--- src/rtl/sysbus_pkg.sv ---
`timescale 1ns/1ps
`default_nettype none
// ============================================================================
// Module  : sysbus_pkg
// Purpose : Shared types and constants for the Sysbus arbiter and the cache
//           clients that talk through it.
// Contents: arb_state_t   - arbiter FSM state encoding
//           CLIENT_*      - client index of each cache on the arbiter
//           DEF_*         - default bus geometry
//           TAG_WRITE_BIT - request-tag bit that marks a write burst
// Revision: 1.0 - initial release
// ============================================================================
package sysbus_pkg;

    typedef enum logic [1:0] {
        IDLE  = 2'd0,
        ADDR  = 2'd1,
        WDATA = 2'd2,
        RRESP = 2'd3
    } arb_state_t;

    localparam int CLIENT_ICACHE = 0;
    localparam int CLIENT_DCACHE = 1;

    localparam int DEF_BUS_DATA_WIDTH = 64;
    localparam int DEF_BUS_TAG_WIDTH  = 13;
    localparam int DEF_BURST_BEATS    = 8;   // 64-byte line over a 64-bit bus

    localparam int TAG_WRITE_BIT = DEF_BUS_TAG_WIDTH - 1;

endpackage : sysbus_pkg
`default_nettype wire

--- src/rtl/sysbus_beat_counter.sv ---
`timescale 1ns/1ps
`default_nettype none
// ============================================================================
// Module  : sysbus_beat_counter
// Purpose : Counts accepted data beats of one Sysbus burst and flags the
//           final beat.
// Ports   : clk     - clock
//           reset   - synchronous, active-high reset (clears the count)
//           clr_i   - clear the count (start of a new burst)
//           inc_i   - one beat accepted this cycle
//           last_o  - count currently sits on beat BURST_BEATS-1, so an
//                     inc_i in this cycle completes the burst
// Revision: 1.0 - initial release
// ============================================================================
module sysbus_beat_counter
    import sysbus_pkg::*;
#(
    parameter int BURST_BEATS = DEF_BURST_BEATS
) (
    input  logic clk,
    input  logic reset,
    input  logic clr_i,
    input  logic inc_i,
    output logic last_o
);

    // One extra bit of headroom so the counter never wraps inside a burst.
    localparam int CNT_W = $clog2(BURST_BEATS) + 1;

    logic [CNT_W-1:0] count_q;
    logic [CNT_W-1:0] count_d;

    always_comb begin
        count_d = count_q;
        if (clr_i) begin
            count_d = '0;
        end else if (inc_i) begin
            count_d = count_q + CNT_W'(1);
        end
    end

    always_ff @(posedge clk) begin
        if (reset) begin
            count_q <= '0;
        end else begin
            count_q <= count_d;
        end
    end

    assign last_o = (count_q == CNT_W'(BURST_BEATS - 1));

endmodule : sysbus_beat_counter
`default_nettype wire

--- src/rtl/sysbus_arbiter.sv ---
`timescale 1ns/1ps
`default_nettype none
// ============================================================================
// Module  : sysbus_arbiter
// Purpose : Sole master of the shared Sysbus port. Grants the bus to the
//           icache (client 0) or dcache (client 1) one at a time, holds the
//           grant for a full burst transaction and steers request/response
//           traffic between the owner and the bus pins.
// Ports   : clk, reset             - clock, synchronous active-high reset
//           bid[1:0]               - per-client bus request
//           grant[1:0]             - registered one-hot (or zero) ownership
//           c_reqcyc/c_req/c_reqtag- per-client request side
//           c_respack              - per-client response acknowledge
//           c_reqack/c_respcyc     - bus handshakes routed to the owner only
//           c_resp/c_resptag       - bus response, broadcast
//           bus_*                  - Sysbus master pins
// Revision: 1.0 - initial release
// ============================================================================
module sysbus_arbiter
    import sysbus_pkg::*;
#(
    parameter int BUS_DATA_WIDTH = DEF_BUS_DATA_WIDTH,
    parameter int BUS_TAG_WIDTH  = DEF_BUS_TAG_WIDTH,
    parameter int BURST_BEATS    = DEF_BURST_BEATS
) (
    input  logic                          clk,
    input  logic                          reset,
    input  logic [1:0]                    bid,
    output logic [1:0]                    grant,
    input  logic [1:0]                    c_reqcyc,
    input  logic [2*BUS_DATA_WIDTH-1:0]   c_req,
    input  logic [2*BUS_TAG_WIDTH-1:0]    c_reqtag,
    input  logic [1:0]                    c_respack,
    output logic [1:0]                    c_reqack,
    output logic [1:0]                    c_respcyc,
    output logic [BUS_DATA_WIDTH-1:0]     c_resp,
    output logic [BUS_TAG_WIDTH-1:0]      c_resptag,
    output logic                          bus_reqcyc,
    output logic [BUS_DATA_WIDTH-1:0]     bus_req,
    output logic [BUS_TAG_WIDTH-1:0]      bus_reqtag,
    output logic                          bus_respack,
    input  logic                          bus_reqack,
    input  logic                          bus_respcyc,
    input  logic [BUS_DATA_WIDTH-1:0]     bus_resp,
    input  logic [BUS_TAG_WIDTH-1:0]      bus_resptag
);

    // Write bit of the tag follows the instantiated tag width.
    localparam int WR_BIT = BUS_TAG_WIDTH - 1;

    arb_state_t  state_q;
    logic [1:0]  grant_q;
    logic        last_owner_q;

    logic                       w_granted;
    logic                       w_owner;
    logic                       w_sel_reqcyc;
    logic [BUS_DATA_WIDTH-1:0]  w_sel_req;
    logic [BUS_TAG_WIDTH-1:0]   w_sel_reqtag;
    logic                       w_sel_respack;
    logic                       w_resp_phase;
    logic                       w_req_acc;
    logic                       w_resp_acc;
    logic                       w_cnt_clr;
    logic                       w_cnt_inc;
    logic                       w_cnt_last;
    logic                       w_win_idx;

    // ------------------------------------------------------------------
    // Owner selection and routing. grant_q is one-hot, so its upper bit
    // is the owner's client index whenever a grant is held.
    // ------------------------------------------------------------------
    assign w_granted     = |grant_q;
    assign w_owner       = grant_q[1];
    assign w_sel_reqcyc  = w_owner ? c_reqcyc[1]  : c_reqcyc[0];
    assign w_sel_req     = w_owner ? c_req[2*BUS_DATA_WIDTH-1:BUS_DATA_WIDTH]
                                   : c_req[BUS_DATA_WIDTH-1:0];
    assign w_sel_reqtag  = w_owner ? c_reqtag[2*BUS_TAG_WIDTH-1:BUS_TAG_WIDTH]
                                   : c_reqtag[BUS_TAG_WIDTH-1:0];
    assign w_sel_respack = w_owner ? c_respack[1] : c_respack[0];
    assign w_resp_phase  = (state_q == RRESP);

    assign bus_reqcyc  = w_granted & w_sel_reqcyc;
    assign bus_req     = w_granted ? w_sel_req    : '0;
    assign bus_reqtag  = w_granted ? w_sel_reqtag : '0;
    // Responses are only meaningful while a read burst is in flight; a
    // stray response in any other state is neither forwarded nor acked.
    assign bus_respack = w_resp_phase & w_sel_respack;

    assign c_reqack  = bus_reqack ? grant_q : 2'b00;
    assign c_respcyc = (w_resp_phase & bus_respcyc) ? grant_q : 2'b00;
    assign c_resp    = bus_resp;
    assign c_resptag = bus_resptag;
    assign grant     = grant_q;

    assign w_req_acc  = bus_reqcyc & bus_reqack;
    assign w_resp_acc = bus_respcyc & bus_respack;

    // ------------------------------------------------------------------
    // Beat counting: cleared by the accepted address beat, advanced by
    // accepted write beats or acknowledged read responses.
    // ------------------------------------------------------------------
    assign w_cnt_clr = (state_q == ADDR) & w_req_acc;
    assign w_cnt_inc = ((state_q == WDATA) & w_req_acc) |
                       (w_resp_phase & w_resp_acc);

    sysbus_beat_counter #(
        .BURST_BEATS (BURST_BEATS)
    ) u_beat_counter (
        .clk    (clk),
        .reset  (reset),
        .clr_i  (w_cnt_clr),
        .inc_i  (w_cnt_inc),
        .last_o (w_cnt_last)
    );

    // Round-robin on a tie: the client that did not own the bus last wins.
    always_comb begin
        w_win_idx = 1'b0;
        case (bid)
            2'b01:   w_win_idx = 1'b0;
            2'b10:   w_win_idx = 1'b1;
            2'b11:   w_win_idx = ~last_owner_q;
            default: w_win_idx = 1'b0;
        endcase
    end

    // ------------------------------------------------------------------
    // Arbiter FSM. Completion always passes through IDLE with grant_q=0,
    // which guarantees a dead cycle between owners.
    // ------------------------------------------------------------------
    always_ff @(posedge clk) begin
        if (reset) begin
            state_q      <= IDLE;
            grant_q      <= 2'b00;
            last_owner_q <= 1'b0;
        end else begin
            case (state_q)
                IDLE: begin
                    if (bid != 2'b00) begin
                        grant_q <= w_win_idx ? 2'b10 : 2'b01;
                        state_q <= ADDR;
                    end
                end
                ADDR: begin
                    if (w_req_acc) begin
                        state_q <= bus_reqtag[WR_BIT] ? WDATA : RRESP;
                    end
                end
                WDATA: begin
                    if (w_req_acc && w_cnt_last) begin
                        state_q      <= IDLE;
                        grant_q      <= 2'b00;
                        last_owner_q <= w_owner;
                    end
                end
                RRESP: begin
                    if (w_resp_acc && w_cnt_last) begin
                        state_q      <= IDLE;
                        grant_q      <= 2'b00;
                        last_owner_q <= w_owner;
                    end
                end
                default: begin
                    state_q <= IDLE;
                    grant_q <= 2'b00;
                end
            endcase
        end
    end

endmodule : sysbus_arbiter
`default_nettype wire

--- config.mk ---
export PLATFORM = asap7
export DESIGN_NAME = sysbus_arbiter
export DESIGN_NICKNAME = d
export VERILOG_FILES = /design/src/rtl/sysbus_pkg.sv /design/src/rtl/sysbus_beat_counter.sv /design/src/rtl/sysbus_arbiter.sv
export SDC_FILE = /design/constraint.sdc
export NUM_CORES = 1
export LEC_CHECK = 0
export BUFFER_PORTS_ARGS = -buffer_cell BUFx3_ASAP7_75t_R
export CELL_PAD_IN_SITES_DETAIL_PLACEMENT = 1
export CELL_PAD_IN_SITES_GLOBAL_PLACEMENT = 1
export CORE_ASPECT_RATIO = 0.7
export CORE_MARGIN = 1.2
export CORE_UTILIZATION = 16
export CORNER = TC
export CTS_CLUSTER_SIZE = 12
export DETAILED_ROUTE_END_ITERATION = 16
export GPL_TIMING_DRIVEN = 0
export PLACE_DENSITY_LB_ADDON = 0.1
export SYNTH_ARGS = -nofsm -noshare
export SYNTH_HDL_FRONTEND = slang
export SYNTH_HIERARCHICAL = 1
export SYNTH_MINIMUM_KEEP_SIZE = 0
export SYNTH_SLANG_ARGS = --single-unit
--- constraint.sdc ---
# times in ps, capacitances in fF
create_clock -name clk -period 320 [get_ports clk]
set_input_delay 16 -clock clk [delete_from_list [all_inputs] [get_ports clk]]
set_output_delay 16 -clock clk [all_outputs]
set_load 1 [all_outputs]
==> run metrics, run 1 <==
wire per inst=2.794 um; Final setup viols=0; Final ANT Viol Nets=0; sequential area share after synthesis=10.16%; commonest non-fill, non-tap cell in the layout=BUFx3; Starting DRT DRC Count=~70; die footprint=229.2 um2; worst r2r dst=u_beat_counter/count_q[3]$_SDFFE_PP0P_; syn_nets=487; die width=between 15 and 20 um; Antenna diodes=0; Top Family by Delay on Critical Path=compound AO/OA/AOI/OAI gates; Crit path required time=approximately 360 ps; Distinct cells, synth=27; element type at the critical path start=register; #FFs+latches synth=9; largest net degree at the start of global routing=11; hold depth=3; first-pass GRT wire length=2482 um; CTS tree=done; M4 WL=slightly above 400 um; syn avg cell area=0.1050 um2; Synth warnings=33; initial core utilization=16.65%; vias per std cell=6.077; Clock Sink Count=9; critical path arrival=between 300 and 400 ps; Peak VDD IR=~0.0016 V; IO Pins=403; FF+latch area=around 2.6 um2; Hold Path Class=input pin to register; DRC Markers=0; CP Class=register to register; post-detail-place hpwl=1690 um; worst-skew pair later-pin latency=between 40 and 50 ps; R2R cell count=9; M2 Routed Length=517 um; Worst path max stage delay=63 ps; P&R area growth vs syn=120.9%; post-layout util=36.79%; CTS H-tree depth=1; vias in the first global route=4126; cell count after synthesis=between 200 and 250; commonest non-fill, non-tap cells in the layout=BUFx3 (326), BUFx2 (95), AO22x1 (77); crit share post-route=91.39%; clk buf depth=2; Worst Setup End Kind=register; Row Count=38; DR vias=3962; core area=155.1 um2; reg2reg start=grant[0]$_SDFFE_PP0P_; WP buf/inv=3; Overflow after GRT=0; Final Hold Viols=0; Routed WL=1822 um; TNS Setup=0 ps; Resized cells post-CTS=0; gpl congestion=0.5827; CTS root buf=BUFx4; status=finished, final reports clean; hold path startpoint=reset; layout cell share with drive strength beyond 1=78.13%; Routed M3 length=between 600 and 700 um; critical-path maximum fanout=6; slew margin rel.=81.03%; Final #Nets=818; Num CTS Buffers=3; Max Fclk=3420 MHz; clk slew on worst S/H paths=16 ps; Setup Skew=2.066 ps; max_cap viols=0; Die Y-Extent=13.03 um; fin. max-slew vios=0; Slew @ Worst Pin=~61 ps; worst setup path start=grant[0]$_SDFFE_PP0P_; Hold EP=last_owner_q$_SDFFE_PP0P_; R2R Setup Slk=28 ps; post-layout min period=292.4 ps; gr usage total=slightly below 9%; leakage=60.73 nW; Layout fillers=between 1000 and 1500; port bufs=325; Post-Syn Area=25.84 um2; Power Dens Cells=4609 mW/mm2; Crit-path slowest cell=DFFHQNx1; RSZ-0062 raised after global routing=no; DRT Pass-1 Iters=3; CP Cell Sequence=INVx4 -> AND2x4 -> AO22x2 -> BUFx6f -> AND3x1 -> AO32x1 -> INVx2 -> OR4x1 -> AO21x2; area of the multi-input gates=15.43 um2
-- kinds of logic after synthesis --
kind of cell | count (synthesis) | share of synthesized area, %
flip-flops | 9 | 10.16
AND/OR/NAND/NOR | 35 | 13.60
AO/OA/AOI/OAI | 94 | 46.11
buffers and inverters | 108 | 30.14
-- synthesized netlist by cell type --
library cell	number	share of area (%)
AND3x1	7	2.4
OR4x1	2	0.79
OR3x1	3	1.0
INVx1	8	1.4
OR5x1	1	0.45
NOR2x2	1	0.56
AO21x1	3	1.0
BUFx6f	2	1.1
BUFx3	1	0.34
AO21x2	2	0.79
AND4x2	1	0.45
AND4x1	3	1.2
DFFHQNx1	9	10
OAI21x1	2	0.90
AOI21x1	2	0.90
AO32x1	1	0.45
NOR2x1	4	1.4
OA21x2	6	2.4
AND2x4	1	0.56
NOR3x1	2	1.2
INVx2	2	0.45
INVx4	1	0.34
AND2x2	8	2.7
AO22x1	77	39
AND5x1	2	0.90
BUFx2	94	27
AO22x2	1	0.56
-- worst max path at each step --
| stage | to | slack, ps | cells after the start |
|---|---|---|---|
| after detailed placement | u_beat_counter/count_q[2]$_SDFFE_PP0P_ | 28 | 8 |
| after global placement | u_beat_counter/count_q[3]$_SDFFE_PP0P_ | 31 | 9 |
| after global routing | u_beat_counter/count_q[3]$_SDFFE_PP0P_ | 17 | 9 |
| after floorplan | u_beat_counter/count_q[3]$_SDFFE_PP0P_ | 48 | 9 |
| final | u_beat_counter/count_q[3]$_SDFFE_PP0P_ | 28 | 9 |
| after CTS | u_beat_counter/count_q[3]$_SDFFE_PP0P_ | 26 | 9 |
-- report_power, final --
part	total, mW	internal, mW	switching (mW)	leakage (nW)
clock	0.0429	0.0298	0.0130	0.665
sequential	0.0366	0.0348	0.00174	1.99
combinational	0.184	0.123	0.0605	58.1
-- registers in the layout, indices dropped and copies added (netlist names) --
name	flops
grant	2
last_owner_q	1
state_q	2
u_beat_counter/count_q	4
-- cell type report --
class / count / area share, %
multi-input cells: 129 / 27.03
repair buffers: 326 / 49.95
inverters: 11 / 0.9709
well taps: 76 / 3.883
flip-flops and latches: 9 / 4.599
plain buffers: 97 / 12.67
clock buffers: 4 / 0.8942
-- stage by stage --
stage          power, mW  cells  instance area, um2  setup slack [ps]  hold WS, ps
6_report          0.2630    652               57.07             27.57       0.6597
5_1_grt           0.2752    652               57.07             16.74        2.048
4_1_cts           0.2665    652               57.07             26.02       0.5434
3_5_place_dp      0.2236    647               56.48             28.19        38.10
3_3_place_gp      0.2230    647               56.48             31.49        37.38
2_1_floorplan     0.1036    246               25.84             47.90        10.71
-- what timing repair did --
item,in CTS,in global routing
endpoints found under the hold margin,1,0
setup buffers,0,0
hold buffers,1,0
-- worst min-delay path, cell delays in order --
cell and delay, ps:
BUFx2 13, BUFx3 21, AOI21x1 10
-- routing by layer --
layer	vias to the layer above	GRT usage [%]	part of all wire, %
M1	1496	-	-
M2	1742	14.60	28
M3	488	13.64	34
M4	234	9.952	23
M5	2	7.144	15
M6	0	0	0
M7	-	0	0
Note: power is estimated with default switching activity, not from simulation.
==> inputs of run 2 (changes only) <==
--- a/config.mk
+++ b/config.mk
@@ -6,6 +6,7 @@
 export NUM_CORES = 1
 export LEC_CHECK = 0
 export BUFFER_PORTS_ARGS = -buffer_cell BUFx3_ASAP7_75t_R
+export CAP_MARGIN = 15
 export CELL_PAD_IN_SITES_DETAIL_PLACEMENT = 1
 export CELL_PAD_IN_SITES_GLOBAL_PLACEMENT = 1
 export CORE_ASPECT_RATIO = 0.7
@@ -15,7 +16,7 @@
 export CTS_CLUSTER_SIZE = 12
 export DETAILED_ROUTE_END_ITERATION = 16
 export GPL_TIMING_DRIVEN = 0
-export PLACE_DENSITY_LB_ADDON = 0.1
+export PLACE_DENSITY = 0.84
 export SYNTH_ARGS = -nofsm -noshare
 export SYNTH_HDL_FRONTEND = slang
 export SYNTH_HIERARCHICAL = 1
==> run 2 against run 1 <==
Compared with the run above:
- design area rose by 0.13%
- maximum frequency fell by 0.47%
- combinational power barely moved
- die area did not move
- clock skew rose by 0.18 ps
- global-route usage fell by 0.15 points
- via count rose by 2.0%
- power rose by 0.15%
- critical endpoint unchanged
==> run metrics, run 2 (same netlist as run 1, synthesis figures left out) <==
layout cell share with drive strength beyond 1=78.16% (about the same); Peak VDD IR=0.001354 V (-14%); post-route insts no fill=653 (+0.15%); Row Count=38 (unchanged); port bufs=325 (unchanged); first-pass GRT wire length=2478 um (-0.16%); vias in the first global route=4286 (+3.9%); DR vias=4043 (+2.0%); clk buf depth=2 (unchanged); Post-CTS Setup Inserts=0 (unchanged); vias per std cell=6.191 (+1.9%); R2R cell count=9 (unchanged); CTS tree=done; largest net degree at the start of global routing=11 (unchanged); Top Metal Used=M5; Die Y-Extent=13.03 um (unchanged); Final Hold Viols=0 (unchanged); CTS H-tree depth=1 (unchanged); R2R Setup Slk=26 ps (about the same); die footprint=229.2 um2 (unchanged); Biggest register=u_beat_counter/count_q; dpl cells=647 (unchanged); Final ANT Viol Nets=0 (unchanged); Power Dens Cells=4610 mW/mm2 (about the same); Hold Path Class=input pin to register; gr usage total=8.776% (-0.15 points); slew margin rel.=80.74% (-0.29 points); critical path arrival=337 ps (about the same); Final #Nets=819 (+0.12%); DRC Markers=0 (unchanged); M2 Routed Length=525 um (+1.5%); M4 WL=336 um (-18%); commonest non-fill, non-tap cells in the layout=BUFx3 (326), BUFx2 (96), AO22x1 (77); post-layout util=36.83% (+0.047 points); post-detail-place hpwl=1662 um (-1.7%); Setup Skew=2.251 ps (+0.1847 ps); Worst Setup End Kind=register; crit share post-route=91.82% (+0.44 points); core area=155.1 um2 (unchanged); initial core utilization=16.65% (unchanged); critical-path maximum fanout=6 (unchanged); Final setup viols=0 (unchanged); IO Pins=403 (unchanged); Antenna diodes=0 (unchanged); Routed M3 length=654 um (+4.6%); Slew @ Worst Pin=61.63 ps (+0.9232 ps); commonest non-fill, non-tap cell in the layout=BUFx3; Overflow after GRT=0 (unchanged); Clock Sink Count=9 (unchanged); Crit path required time=363 ps (about the same); gpl congestion=0.6110 (+4.9%); TNS Setup=0 ps (unchanged); CTS root buf=BUFx4; Layout fillers=1072 (+1.6%); CP Class=register to register; max_cap viols=0 (unchanged); hold depth=4 (+1); leakage=60.80 nW (+0.11%); wire per inst=2.738 um (-2.0%); clk slew on worst S/H paths=16 ps (about the same); post-layout min period=293.8 ps (+1.394 ps); RSZ-0062 raised after global routing=no; Max Fclk=3403 MHz (-0.47%); DRT Pass-1 Iters=2 (-1); fin. max-slew vios=0 (unchanged); die width=17.59 um (unchanged); Num CTS Buffers=3 (unchanged); Starting DRT DRC Count=42 (-41%); status=finished, final reports clean; Routed WL=1788 um (-1.9%); number of flip-flops in the largest register=4 (unchanged); P&R area growth vs syn=121.2%; element type at the critical path start=register; worst-skew pair later-pin latency=48 ps (about the same)
run 2: changes by cell type in the layout (fill, tap and decap cells not counted):
cell | before | now
BUFx2 | 95 | 96
run 2: repair_timing:
item	in CTS	in global routing
resized for setup	0	0
hold endpoints to repair	2	0
hold buffers	2	0
endpoints found under the setup margin	0	0
run 2: area by class of cell:
type | instances | area, um2 | share of cell area [%]
tap | 76 | 2.216 | 3.879
inverter | 11 | 0.5540 | 0.9696
buffer | 97 | 7.232 | 12.66
sequential | 9 | 2.624 | 4.593
multi-input combinational | 129 | 15.43 | 27.00
timing repair buffer | 327 | 28.58 | 50.01
clock buffer | 4 | 0.5103 | 0.8931
run 2: critical path, stage by stage (launching register included):
cell and delay [ps]:
DFFHQNx1 64, INVx4 17, AND2x4 25, AO22x2 24, BUFx6f 17, AND3x1 23, AO32x1 41, INVx2 15
OR4x1 37, AO21x2 25
run 2: worst paths after layout:
kind	from	endpoint
worst max-delay path	grant[0]$_SDFFE_PP0P_	u_beat_counter/count_q[3]$_SDFFE_PP0P_
worst min-delay path	bid[1]	grant[0]$_SDFFE_PP0P_
worst max register to register	grant[0]$_SDFFE_PP0P_	u_beat_counter/count_q[3]$_SDFFE_PP0P_
worst min register to register	last_owner_q$_SDFFE_PP0P_	last_owner_q$_SDFFE_PP0P_
run 2: layer usage:
metal / up-vias / track usage (%)
M1: 1498 / -
M2: 1801 / 14.66
M3: 502 / 14.47
M4: 242 / 7.769
M5: 0 / 7.382
M6: 0 / 0
M7: - / 0
run 2: power by group:
part	internal [mW]	switching, mW	leakage (nW)
sequential	0.0348	0.00172	1.99
combinational	0.123	0.0608	58.1
clock	0.0298	0.0129	0.665
total	0.188	0.0755	60.8
run 2: metrics by stage:
step	instance area [um2]	hold WS (ps)	power, mW	worst slack (ps)
2_1_floorplan	25.84	10.71	0.1036	47.90
3_3_place_gp	56.48	36.21	0.2215	34.45
3_5_place_dp	56.48	36.90	0.2232	30.59
4_1_cts	57.14	12.23	0.2665	25.19
5_1_grt	57.14	14.52	0.2749	17.10
6_report	57.14	12.68	0.2634	26.17
